--- config.mk ---
export PLATFORM = ihp-sg13g2
export DESIGN_NAME = axis_frame_gen_flat
export DESIGN_NICKNAME = d
export VERILOG_FILES = /design/src/rtl/axis_gen_pkg.sv /design/src/rtl/axis_frame_gen_if.sv /design/src/rtl/axis_pattern_beat.sv /design/src/rtl/axis_frame_gen.sv /design/src/flat_wrapper.sv
export SDC_FILE = /design/constraint.sdc
export NUM_CORES = 1
export LEC_CHECK = 0
export ABC_AREA = 1
export BUFFER_PORTS_ARGS = -buffer_cell sg13g2_buf_2
export CAP_MARGIN = 20
export CORE_MARGIN = 25
export CORE_UTILIZATION = 30
export CTS_CLUSTER_DIAMETER = 40
export DETAILED_ROUTE_END_ITERATION = 16
export HOLD_SLACK_MARGIN = 0.08
export PLACE_DENSITY = 0.54
export SYNTH_ARGS = -nofsm -noshare
export SYNTH_HDL_FRONTEND = slang
export SYNTH_SLANG_ARGS = --single-unit
--- constraint.sdc ---
create_clock -name clk -period 7.6 [get_ports clk]
set_input_delay 1.9 -clock clk [delete_from_list [all_inputs] [get_ports clk]]
set_output_delay 1.9 -clock clk [all_outputs]
set_load 0.05 [all_outputs]
--- src/rtl/axis_gen_pkg.sv ---
// rtl/axis_gen_pkg.sv - shared types and helpers for the AXIS frame generator
package axis_gen_pkg;

  localparam int unsigned MAX_KEEP = 128;

  typedef enum logic [1:0] {
    ST_IDLE = 2'd0,
    ST_SEND = 2'd1,
    ST_GAP  = 2'd2,
    ST_DONE = 2'd3
  } gen_state_e;

  typedef enum logic {
    PAT_INC  = 1'b0,
    PAT_FILL = 1'b1
  } pat_mode_e;

  // Last-beat byte enables: low 'rem' lanes set, or all lanes when rem is 0.
  function automatic logic [MAX_KEEP-1:0] keep_mask(input int unsigned rem,
                                                     input int unsigned keep_width);
    logic [MAX_KEEP-1:0] m;
    for (int unsigned i = 0; i < MAX_KEEP; i++) begin
      m[i] = (rem == 0) ? (i < keep_width) : (i < rem);
    end
    return m;
  endfunction

endpackage

--- src/rtl/axis_frame_gen_if.sv ---
// rtl/axis_frame_gen_if.sv - AXI4-Stream bundle with master/slave views
interface axis_frame_gen_if #(
  parameter int DATA_WIDTH = 64,
  parameter int KEEP_WIDTH = DATA_WIDTH / 8,
  parameter int ID_WIDTH   = 8,
  parameter int DEST_WIDTH = 8,
  parameter int USER_WIDTH = 1
) ();

  logic [DATA_WIDTH-1:0] tdata;
  logic [KEEP_WIDTH-1:0] tkeep;
  logic                  tvalid;
  logic                  tready;
  logic                  tlast;
  logic [ID_WIDTH-1:0]   tid;
  logic [DEST_WIDTH-1:0] tdest;
  logic [USER_WIDTH-1:0] tuser;

  modport master (output tdata, tkeep, tvalid, tlast, tid, tdest, tuser, input tready);
  modport slave  (input tdata, tkeep, tvalid, tlast, tid, tdest, tuser, output tready);

endinterface

--- src/rtl/axis_pattern_beat.sv ---
// rtl/axis_pattern_beat.sv - combinational payload generator for one beat
module axis_pattern_beat
  import axis_gen_pkg::*;
#(
  parameter int DATA_WIDTH = 64,
  parameter int KEEP_WIDTH = DATA_WIDTH / 8
) (
  input  pat_mode_e             mode,
  input  logic [7:0]            fill,
  input  logic [7:0]            seq,
  input  logic [7:0]            off_lo,
  input  logic [KEEP_WIDTH-1:0] keep,
  output logic [DATA_WIDTH-1:0] data
);

  // Each enabled lane carries either the fill byte or (offset + lane + seq) mod 256.
  always_comb begin
    data = '0;
    for (int i = 0; i < KEEP_WIDTH; i++) begin
      if (keep[i]) begin
        data[i*8 +: 8] = (mode == PAT_FILL) ? fill : (off_lo + seq + 8'(i));
      end
    end
  end

endmodule

--- src/rtl/axis_frame_gen.sv ---
// rtl/axis_frame_gen.sv - AXI4-Stream burst frame source with registered outputs
module axis_frame_gen
  import axis_gen_pkg::*;
#(
  parameter int DATA_WIDTH = 64,
  parameter int KEEP_WIDTH = DATA_WIDTH / 8,
  parameter int LEN_WIDTH  = 16,
  parameter int CNT_WIDTH  = 16,
  parameter int ID_WIDTH   = 8,
  parameter int DEST_WIDTH = 8,
  parameter int USER_WIDTH = 1,
  parameter int GAP_CYCLES = 0
) (
  input  logic                  clk,
  input  logic                  rst,
  input  logic                  cfg_start,
  input  logic [LEN_WIDTH-1:0]  cfg_len,
  input  logic [CNT_WIDTH-1:0]  cfg_count,
  input  logic                  cfg_mode,
  input  logic [7:0]            cfg_fill,
  input  logic [ID_WIDTH-1:0]   cfg_id,
  input  logic [DEST_WIDTH-1:0] cfg_dest,
  input  logic                  cfg_abort,
  output logic                  stat_busy,
  output logic                  stat_done,
  output logic [CNT_WIDTH-1:0]  stat_frames_sent,
  axis_frame_gen_if.master      m_axis
);

  gen_state_e            state;
  logic [LEN_WIDTH-1:0]  len_q, cur_off, ld_len, ld_off, ld_rem;
  logic [CNT_WIDTH-1:0]  count_q;
  pat_mode_e             mode_q, ld_mode;
  logic [7:0]            fill_q, ld_fill, ld_seq;
  logic                  abort_q, ld_last, hs, more_frames, stop_req;
  logic [KEEP_WIDTH-1:0] ld_keep;
  logic [DATA_WIDTH-1:0] ld_data;
  logic [15:0]           gap_cnt;

  assign hs          = m_axis.tvalid && m_axis.tready;
  assign more_frames = (stat_frames_sent + CNT_WIDTH'(1)) < count_q;
  assign stop_req    = abort_q || cfg_abort;

  // Describe the beat that would be loaded this cycle: first beat of a burst,
  // next beat of the current frame, or first beat of the following frame.
  always_comb begin
    ld_len  = len_q;
    ld_mode = mode_q;
    ld_fill = fill_q;
    ld_off  = '0;
    ld_seq  = stat_frames_sent[7:0];
    if (state == ST_IDLE) begin
      ld_len  = cfg_len;
      ld_mode = pat_mode_e'(cfg_mode);
      ld_fill = cfg_fill;
      ld_seq  = 8'd0;
    end else if (state == ST_SEND) begin
      if (m_axis.tlast) ld_seq = stat_frames_sent[7:0] + 8'd1;
      else              ld_off = cur_off + LEN_WIDTH'(KEEP_WIDTH);
    end
    ld_rem  = ld_len - ld_off;
    ld_last = ld_rem <= LEN_WIDTH'(KEEP_WIDTH);
    ld_keep = ld_last ? KEEP_WIDTH'(keep_mask(32'(ld_rem) % 32'(KEEP_WIDTH), 32'(KEEP_WIDTH)))
                      : '1;
  end

  axis_pattern_beat #(
    .DATA_WIDTH (DATA_WIDTH),
    .KEEP_WIDTH (KEEP_WIDTH)
  ) u_beat (
    .mode   (ld_mode),
    .fill   (ld_fill),
    .seq    (ld_seq),
    .off_lo (ld_off[7:0]),
    .keep   (ld_keep),
    .data   (ld_data)
  );

  // Burst sequencer; every AXIS and status output is a register written here.
  always_ff @(posedge clk) begin
    if (rst) begin
      state            <= ST_IDLE;
      len_q            <= '0;
      count_q          <= '0;
      mode_q           <= PAT_INC;
      fill_q           <= '0;
      abort_q          <= 1'b0;
      cur_off          <= '0;
      gap_cnt          <= '0;
      stat_busy        <= 1'b0;
      stat_done        <= 1'b0;
      stat_frames_sent <= '0;
      m_axis.tvalid    <= 1'b0;
      m_axis.tlast     <= 1'b0;
      m_axis.tdata     <= '0;
      m_axis.tkeep     <= '0;
      m_axis.tuser     <= '0;
      m_axis.tid       <= '0;
      m_axis.tdest     <= '0;
    end else begin
      stat_done <= 1'b0;
      case (state)
        ST_IDLE: begin
          if (cfg_start) begin
            len_q            <= cfg_len;
            count_q          <= cfg_count;
            mode_q           <= pat_mode_e'(cfg_mode);
            fill_q           <= cfg_fill;
            m_axis.tid       <= cfg_id;
            m_axis.tdest     <= cfg_dest;
            abort_q          <= 1'b0;
            stat_frames_sent <= '0;
            stat_busy        <= 1'b1;
            if (cfg_len == '0 || cfg_count == '0) begin
              state <= ST_DONE;
            end else begin
              m_axis.tvalid <= 1'b1;
              m_axis.tdata  <= ld_data;
              m_axis.tkeep  <= ld_keep;
              m_axis.tlast  <= ld_last;
              m_axis.tuser  <= USER_WIDTH'(1);
              cur_off       <= ld_off;
              state         <= ST_SEND;
            end
          end
        end
        ST_SEND: begin
          if (cfg_abort) abort_q <= 1'b1;
          if (hs) begin
            if (!m_axis.tlast) begin
              m_axis.tdata <= ld_data;
              m_axis.tkeep <= ld_keep;
              m_axis.tlast <= ld_last;
              m_axis.tuser <= '0;
              cur_off      <= ld_off;
            end else begin
              stat_frames_sent <= stat_frames_sent + CNT_WIDTH'(1);
              if (more_frames && !stop_req) begin
                if (GAP_CYCLES > 0) begin
                  m_axis.tvalid <= 1'b0;
                  gap_cnt       <= '0;
                  state         <= ST_GAP;
                end else begin
                  m_axis.tdata <= ld_data;
                  m_axis.tkeep <= ld_keep;
                  m_axis.tlast <= ld_last;
                  m_axis.tuser <= USER_WIDTH'(1);
                  cur_off      <= ld_off;
                end
              end else begin
                m_axis.tvalid <= 1'b0;
                state         <= ST_DONE;
              end
            end
          end
        end
        ST_GAP: begin
          if (stop_req) begin
            abort_q <= 1'b1;
            state   <= ST_DONE;
          end else if (gap_cnt == 16'(GAP_CYCLES - 1)) begin
            m_axis.tvalid <= 1'b1;
            m_axis.tdata  <= ld_data;
            m_axis.tkeep  <= ld_keep;
            m_axis.tlast  <= ld_last;
            m_axis.tuser  <= USER_WIDTH'(1);
            cur_off       <= ld_off;
            state         <= ST_SEND;
          end else begin
            gap_cnt <= gap_cnt + 16'd1;
          end
        end
        ST_DONE: begin
          stat_done <= 1'b1;
          stat_busy <= 1'b0;
          state     <= ST_IDLE;
        end
        default: state <= ST_IDLE;
      endcase
    end
  end

endmodule

--- src/flat_wrapper.sv ---
// flat-port wrapper written by rule: the top's interface ports become plain ports
module axis_frame_gen_flat import axis_gen_pkg::*;
#(
  parameter int DATA_WIDTH = 64,
  parameter int KEEP_WIDTH = DATA_WIDTH / 8,
  parameter int LEN_WIDTH  = 16,
  parameter int CNT_WIDTH  = 16,
  parameter int ID_WIDTH   = 8,
  parameter int DEST_WIDTH = 8,
  parameter int USER_WIDTH = 1,
  parameter int GAP_CYCLES = 0
)
  (clk, rst, cfg_start, cfg_len, cfg_count, cfg_mode, cfg_fill, cfg_id, cfg_dest, cfg_abort, stat_busy, stat_done, stat_frames_sent, m_axis_tdata, m_axis_tkeep, m_axis_tvalid, m_axis_tlast, m_axis_tid, m_axis_tdest, m_axis_tuser, m_axis_tready);
  axis_frame_gen_if #(.DATA_WIDTH(DATA_WIDTH), .KEEP_WIDTH(KEEP_WIDTH), .ID_WIDTH(ID_WIDTH), .DEST_WIDTH(DEST_WIDTH), .USER_WIDTH(USER_WIDTH)) m_axis_i ();
  input  logic clk;
  input  logic rst;
  input  logic cfg_start;
  input  logic [LEN_WIDTH-1:0] cfg_len;
  input  logic [CNT_WIDTH-1:0] cfg_count;
  input  logic cfg_mode;
  input  logic [7:0] cfg_fill;
  input  logic [ID_WIDTH-1:0] cfg_id;
  input  logic [DEST_WIDTH-1:0] cfg_dest;
  input  logic cfg_abort;
  output logic stat_busy;
  output logic stat_done;
  output logic [CNT_WIDTH-1:0] stat_frames_sent;
  output wire logic [$bits(m_axis_i.tdata)-1:0] m_axis_tdata;
  output wire logic [$bits(m_axis_i.tkeep)-1:0] m_axis_tkeep;
  output wire logic [$bits(m_axis_i.tvalid)-1:0] m_axis_tvalid;
  output wire logic [$bits(m_axis_i.tlast)-1:0] m_axis_tlast;
  output wire logic [$bits(m_axis_i.tid)-1:0] m_axis_tid;
  output wire logic [$bits(m_axis_i.tdest)-1:0] m_axis_tdest;
  output wire logic [$bits(m_axis_i.tuser)-1:0] m_axis_tuser;
  input wire logic [$bits(m_axis_i.tready)-1:0] m_axis_tready;
  assign m_axis_tdata = m_axis_i.tdata;
  assign m_axis_tkeep = m_axis_i.tkeep;
  assign m_axis_tvalid = m_axis_i.tvalid;
  assign m_axis_tlast = m_axis_i.tlast;
  assign m_axis_tid = m_axis_i.tid;
  assign m_axis_tdest = m_axis_i.tdest;
  assign m_axis_tuser = m_axis_i.tuser;
  assign m_axis_i.tready = m_axis_tready;
  axis_frame_gen #(.DATA_WIDTH(DATA_WIDTH), .KEEP_WIDTH(KEEP_WIDTH), .LEN_WIDTH(LEN_WIDTH), .CNT_WIDTH(CNT_WIDTH), .ID_WIDTH(ID_WIDTH), .DEST_WIDTH(DEST_WIDTH), .USER_WIDTH(USER_WIDTH), .GAP_CYCLES(GAP_CYCLES)) u_core (.clk(clk), .rst(rst), .cfg_start(cfg_start), .cfg_len(cfg_len), .cfg_count(cfg_count), .cfg_mode(cfg_mode), .cfg_fill(cfg_fill), .cfg_id(cfg_id), .cfg_dest(cfg_dest), .cfg_abort(cfg_abort), .stat_busy(stat_busy), .stat_done(stat_done), .stat_frames_sent(stat_frames_sent), .m_axis(m_axis_i));
endmodule
# Word-level counts from Yosys, hierarchy flattened

Cells that the tools add are included.

Input bits: 62
Register bits after elaboration: 185

Add/sub/neg operators: 13
Equality and inequality tests: 15
Bitwise operators: 2
$lt $le $gt $ge: 10
Reduce and logical (&&, ||, !) cells: 21
Multiplexer cells: 97

Operator list:

| kind                  | count |
|---|---|
| $mux 64               | 7 |
| $mux 16               | 14 |
| $mux 8                | 28 |
| $pmux 64 s3           | 1 |
| $pmux 16 s3           | 1 |
| $add 16x1->16 const B | 2 |
| $add 8x3->8 const B   | 4 |
| $logic_not 16->1      | 2 |
| $logic_not 32->1      | 1 |
| $pmux 16 s2           | 1 |
| $mux 1                | 31 |
| $pmux 8 s3            | 1 |
| $add 16x4->16 const B | 1 |
| $add 8x1->8 const B   | 2 |
| $add 8x2->8 const B   | 2 |
| $eq 16x16->1 const B  | 1 |
| $le 16x4->1 const B   | 1 |
| $lt 16x16->1          | 1 |
| $sub 16x16->16        | 1 |
| $mux 2                | 7 |
| $lt 3x3->1 const A    | 4 |
| $pmux 1 s3            | 4 |
| $ne 2x2->1 const B    | 5 |
| $add 8x8->8           | 1 |
| other kinds (23)      | 35 |

# Logic depth before layout (Yosys ltp)

Gate-level depths: netlist of run 1.

Depth after elaboration: 13
Depth in mapped cells: 31
Mapped depth without buffers: 30

# By module

Synthesis of run 1 repeated with hierarchy kept, for this count alone.

Cells, all modules: 1484
Area, all modules: 20268.2 um2

By module, submodules not included:

| module            | area each (um2) | cells each | times used | sequential area each (um2) |
|---|---|---|---|---|
| axis_frame_gen    | 18170.8         | 1233       | 1          | 9062.9 |
| axis_pattern_beat | 2097.4          | 251        | 1          | 0.0 |

# Least setup slack after synthesis of run 1

No wires, ideal clock.

Kind: input -> register
From: input port cfg_len[0]
To: register u_core.m_axis.tdata[40] (netlist name)
Setup time: 0.126 ns
Stages: 20
Data required time: 7.474 ns
Path slack: 3.813 ns
Arrival time: 3.661 ns
Path through: inv_1 nor3_1 nor2_1 nand2_1 a21oi_1 xnor2_1 nand2_1 a221oi_1 nand3_1 nor3_2 nand2_1 nor2_1 nand2_1 nor2_2 nand2_2 nor3_2 o21ai_1 buf_2 nand3_1 a21oi_1

Word-level cells in the longest chain between the ends: 10

Ends and longest elaborated chain:

| element                                                                 | RTL line           | text |
|---|---|---|
| from (decl)                                                             | flat_wrapper.sv:18 | `input logic [LEN_WIDTH-1:0] cfg_len;` |
| parallel branches: the longest is 10 deep, another holds $sub 16x16->16 | --                 |  |

Several ways; the timed one is not identified. The select of a mux whose other input is x is not followed.
A chain may end at the register's enable or synchronous reset.

# Worst setup path in the final report of run 1

From: input port cfg_len[0]
To: register u_core.m_axis.tdata[48] (netlist name)

Word-level cells in the longest chain between the ends: 10

Ends and longest elaborated chain:

| element |
|---|
| parallel branches: the longest is 10 deep, another holds $sub 16x16->16 |

Several ways; the timed one is not identified. The select of a mux whose other input is x is not followed.

==> results of run 1 <==
## registers in the layout, indices dropped and copies added (netlist names), 2 cells and up
signal,count
u_core.m_axis.tdest,8
u_core.fill_q,8
u_core.gap_cnt,16
u_core.count_q,16
u_core.stat_frames_sent,16
u_core.state,2
u_core.len_q,16
u_core.m_axis.tkeep,8
u_core.m_axis.tdata,64
u_core.m_axis.tid,8
u_core.cur_off,16
## power by group
| group | internal [µW] | switching, µW |
|---|---|---|
| combinational | 437 | 1100 |
| clock | 628 | 325 |
| sequential | 1660 | 93.9 |
| total | 2720 | 1520 |
## cells by family after synthesis
group,after synthesis
other,1
DFF,185
AOI/OAI and AO/OA,380
and+or+nand+nor,573
buffers and inverters,282
xor gates and xnor gates,44
## final timing paths
path / depth (start not counted) / to
worst min register to register: 2 / u_core.m_axis.tdata[4]
worst min-delay path: 2 / u_core.m_axis.tdata[4]
worst max-delay path: 21 / u_core.m_axis.tdata[48]
worst max register to register: 27 / u_core.m_axis.tdata[38]
## area by class of cell
class | instances | area, µm²
fillers | 4443 | 42040
flip-flops and latches | 185 | 9063
multi-input cells | 997 | 8869
repair buffers | 271 | 2275
clock buffers | 49 | 1504
tie cells | 185 | 1343
inverters | 200 | 1119
clock inverters | 7 | 38.10
## cells in the mapped netlist (3+ instances only)
cell type | instances | area [µm²]
nor2_2 | 23 | 250.4
o21ai_1 | 165 | 1497
inv_2 | 3 | 21.77
xnor2_1 | 32 | 464.5
inv_1 | 195 | 1061
buf_1 | 50 | 362.9
nand3_1 | 91 | 825.6
nand2b_1 | 21 | 190.5
nand4_1 | 6 | 65.32
buf_8 | 21 | 495.3
buf_4 | 6 | 87.09
buf_2 | 5 | 45.36
a21oi_1 | 197 | 1787
nor3_1 | 30 | 272.2
a22oi_1 | 13 | 141.0
nor2b_1 | 16 | 145.2
nor3_2 | 6 | 97.98
nor2_1 | 114 | 827.4
dfrbpq_1 | 185 | 9063
nand2_1 | 230 | 1669
xor2_1 | 12 | 174.2
nand2_2 | 22 | 239.5
nor4_1 | 8 | 87.09
## stage by stage
| step | utilization, % | power (µW) | hold slack, ps | std cells |
|---|---|---|---|---|
| floorplan | - | 2962 | 263.9 | 1649 |
| global placement | 34.22 | 3310 | 277.7 | 1838 |
| detailed placement | 34.22 | 3320 | 283.4 | 1838 |
| CTS | 36.54 | 4285 | 292.3 | 1894 |
| global route | 36.54 | 4512 | 309.4 | 1894 |
| finish | 36.54 | 4247 | 287.2 | 1894 |
## per-layer routing
layer	share of wire [%]	up-vias	track usage, %
Metal1	-	5558	-
Metal2	51	4633	16.29
Metal3	47	161	11.54
Metal4	2.0	0	0
Metal5	0	-	0
## worst max-delay path, stage by stage
cell and delay [ps]:
buf_2 90, inv_1 40, nor3_1 40, nor2_1 110, nand2_1 110, a21oi_1 140
xnor2_1 350, nand2_1 150, a221oi_1 180, nand3_1 130, nor3_2 100, nand2_1 60
nor2_1 60, nand2_1 70, nor2_2 70, nand2_2 70, nor3_2 230, o21ai_1 170
buf_1 160, nand3_1 60, a21oi_1 70
==> results.cfg, run 1 <==
[status]
status = finished, violations left
violations = max-fanout violations

[clock_network]
clk_pin_slew_ps = 30
tritoncts = done
clockRootBuffer = buf_8
cts_resized = 0
post_cts.repair.setup_buffers = 0
insertion_delay_ps = 380
htreeDepth = 5
hold_buffers = 0
numCtsBuffers = 49
cts.sinks = 185
ctsLongestPathBuffers = 3

[critical_path]
critical_path_class = in -> reg
end_kind = flip-flop
startpoint = cfg_len[0]
rrSetupSlack_ps = 4010
worstSetupStartpointType = input pin
cp_data_arrival_time_ps = 4350
reg2reg_from = u_core.stat_frames_sent[1]
cp_max_fo = 7
cp.required_ps = 7860

[logic_synthesis]
netlist_area_um2 = 20050
yosys.area_share.simple_pct = 23.62
ys_ff_latch = 185
synth_compound_area_share_pct = 17.43
synthXorXnorAreaFrac_pct = 3.186
syn_inst = 1465
yosysSeqAreaShare_pct = 45.20
synth_comb_area_leader = simple AND/OR/NAND/NOR gates
synth.area.mux_share_pct = 0
synthDistinctLibCells = 32
avgSynthCellArea_um2 = 13.69
yosysWarnings = 1
ys.flop_type = dfrbpq_1

[route]
wl_metal3_um = 22750
finalWirelength_um = 48730
metal4_length_um = 989
wl_per_cell_um = 25.73
num_vias = 10350
drt_iter0_drc = 512
wl_metal2_um = 24990
drtPass1Iterations = 4
drc = 0
detail-route-antenna-nets = 0
avgViaCountPerCell = 5.466

[sta]
skew_ps = 7.925
hold_viol = 0
fin_crit_sh_pct = 53.83
fmax_ghz = 0.2444
period_minus_slack_ps = 4091
relSlewSlack_pct = 72.19
setup_tns_ps = 0
slew_violations = 0
rsz0062_at_grt = false
setup_ws_ps = 3509
setup_viol = 0
drv_fanout = 1
worst_pin_slew_ps = 697.4

[power_and_ir_drop]
power_leakage_uw = 2.703
vdd_drop_max_uv = 2751
powerDensity_nw_per_um2 = 175.4

[hold_path]
hold_start = u_core.m_axis.tdata[4]
hold_class = reg -> reg

[grt]
grt-ovfl-total = 0
gr-usage-all-layers_pct = 6.846
antenna_found_initial = 0
grt_max_degree = 17
grt_pass1_wl_um = 74370
grt_pass1_vias = 10830

[floorplanning]
start_util_pct = 30.26
tap_cells = 0
die_w_um = 308.5
dieArea_um2 = 95180
core_area_um2 = 66250
rows = 68
io_pins = 171
die_h_um = 308.5

[cells_and_area]
layout_commonest_cell = nand2_1
drive_gt1_share_pct = 14.63
final_cell_mix = 230 x nand2_1, 202 x inv_1, 197 x a21oi_1
antenna_cells = 0
areaGrowthSynthToFinish_pct = 20.76
final_area_um2 = 24210
fin_nets = 1951

[place]
globalplace.congestion = 0.5478
dp_slack_ps = 3127
placed_area_um2 = 22670
io_buffers = 170
hpwl_um = 39360

[job]
cap_violations = 0
Note: power is estimated with default switching activity, not from simulation.
==> run 2: changes to the inputs <==
- clock period: 7.6 -> 4.2 ns (I/O delays scaled with it)
==> run 2 against run 1 <==
Net effect:
- the run still ends with max-fanout violations unresolved
- final area about the same
- count of clock-buffer cells in the layout unchanged
- clock power up 81%
- global-route usage down 0.16 points
- clock skew about the same
- sequential cell count unchanged
- non-clock buffer count up 3
- worst setup slack worse by 2700 ps
- sequential share of layout area about the same
- largest power group unchanged
==> results.cfg, run 2 (synthesis results as in run 1) <==
[status]
status = finished, violations left
violations = max-fanout violations

[route]
finalWirelength_um = 47890
avgViaCountPerCell = 5.449
wl_per_cell_um = 25.25
num_vias = 10340
drc = 0
drtPass1Iterations = 5
detail-route-antenna-nets = 0
drt_iter0_drc = 523

[hold_path]
hold_start = u_core.m_axis.tdata[6]
hold_class = reg -> reg

[clock_network]
ctsLongestPathBuffers = 3
insertion_delay_ps = 380
htreeDepth = 5
post_cts.repair.setup_buffers = 0
hold_buffers = 0
numCtsBuffers = 49
cts_resized = 0
clk_pin_slew_ps = 30
tritoncts = done
cts.sinks = 185
clockRootBuffer = buf_8

[cells_and_area]
fin_nets = 1954
top_register = u_core.m_axis.tdata
layout_commonest_cell = nand2_1
areaGrowthSynthToFinish_pct = 20.88
fill_cells = 4436
final-seq-area_um2 = 9063
drive_gt1_share_pct = 14.65
final_cell_mix = 230 x nand2_1, 202 x inv_1, 197 x a21oi_1
utilization_pct = 36.58
largest_reg_flops = 64
multi_input_area_um2 = 8869
antenna_cells = 0

[sta]
rsz0062_at_grt = false
relSlewSlack_pct = 76.83
skew_ps = 8.189
setup_viol = 0
period_minus_slack_ps = 3359
slew_violations = 0
setup_tns_ps = 0
drv_fanout = 1
hold_viol = 0
worst_pin_slew_ps = 581.0
fin_crit_sh_pct = 79.97
fmax_ghz = 0.2977

[floorplanning]
tap_cells = 0
rows = 68
die_h_um = 308.5
start_util_pct = 30.26
dieArea_um2 = 95180
core_area_um2 = 66250
io_pins = 171
die_w_um = 308.5

[critical_path]
cp_data_arrival_time_ps = 3610
worstSetupStartpointType = flip-flop
cp_max_fo = 7
startpoint = u_core.state[0]
cp.required_ps = 4450
end_kind = flip-flop
reg2reg_from = u_core.state[0]
path_cells = nand2_2 > nor2_1 > buf_1 > nand2_2 > nand2_1 > nand3_1 > xnor2_1 > nand2_2 > o21ai_1 > a21oi_2 > o21ai_1 > nand2_1 > o21ai_1 > nand2_1 > nand2_1 > xor2_1 > buf_1 > inv_1 > o21ai_1 > o21ai_1 > o21ai_1 > nand3_1 > a21oi_1
slowest_stage = dfrbpq_1
critical_path_class = reg -> reg
slowest_delay_ps = 310
cp_num_buf_inv = 3
cpMostUsedCell = o21ai_1
crit_family = simple AND/OR/NAND/NOR gates

[power_and_ir_drop]
powerDensity_nw_per_um2 = 315.7
power_leakage_uw = 2.703
p_total_uw = 7652
vdd_drop_max_uv = 12630

[grt]
grt_pass1_wl_um = 73020
grt-ovfl-total = 0
gr-usage-all-layers_pct = 6.691
antenna_found_initial = 0
grt_max_degree = 17
grt_pass1_vias = 10690

[place]
hpwl_um = 39330
io_buffers = 170
globalplace.congestion = 0.5410

[job]
cap_violations = 0
-- run 2: cell count changes in the layout (fill, tap and decap cells not counted), sizes merged --
cell	before	now
buf	320	323
-- run 2: power by group --
group	internal (µW)	switching, µW
registers	3000	168
logic	798	1960
clock network	1140	586
-- run 2: path summary, 6_finish.rpt --
path	to	cells after the start	slack, ps
setup / recovery	u_core.m_axis.tdata[22]	23	840
hold / removal	u_core.m_axis.tdata[6]	2	290
setup reg to reg	u_core.m_axis.tdata[22]	23	840
hold reg to reg	u_core.m_axis.tdata[6]	2	290
-- run 2: worst register-to-register path: stages (launching register included) --
cell and delay, ps:
dfrbpq_1 310, nand2_2 160, nor2_1 160, buf_1 190, nand2_2 70, nand2_1 40, nand3_1 170, xnor2_1 200
nand2_2 90, o21ai_1 90, a21oi_2 110, o21ai_1 140, nand2_1 70, o21ai_1 60, nand2_1 90, nand2_1 70
xor2_1 280, buf_1 220, inv_1 140, o21ai_1 220, o21ai_1 90, o21ai_1 70, nand3_1 110, a21oi_1 80
-- run 2: area by class of cell --
class	instances	share of cell area, %
Sequential cell	185	37.40
Multi-Input combinational cell	997	36.59
Timing Repair Buffer	274	9.486
Clock buffer	49	6.207
Tie cell	185	5.540
Inverter	200	4.619
Clock inverter	7	0.1572
-- run 2: per-layer routing --
| layer | routed length (µm) | track usage (%) | vias up |
|---|---|---|---|
| Metal1 | - | - | 5565 |
| Metal2 | 24410 | 15.78 | 4616 |
| Metal5 | 0 | 0 | - |
| Metal4 | 1137 | 0.08595 | 0 |
| Metal3 | 22350 | 11.31 | 156 |
-- run 2: metrics by stage --
stage | cells | cell area (µm²) | hold WS, ps | setup WS, ps
after floorplan | 1649 | 21380 | 263.9 | 1263
after global placement | 1841 | 22690 | 278.5 | 574.8
after detailed placement | 1841 | 22690 | 278.1 | 486.1
after CTS | 1897 | 24230 | 287.3 | 790.5
after global routing | 1897 | 24230 | 308.4 | 385.8
final | 1897 | 24230 | 286.0 | 841.4
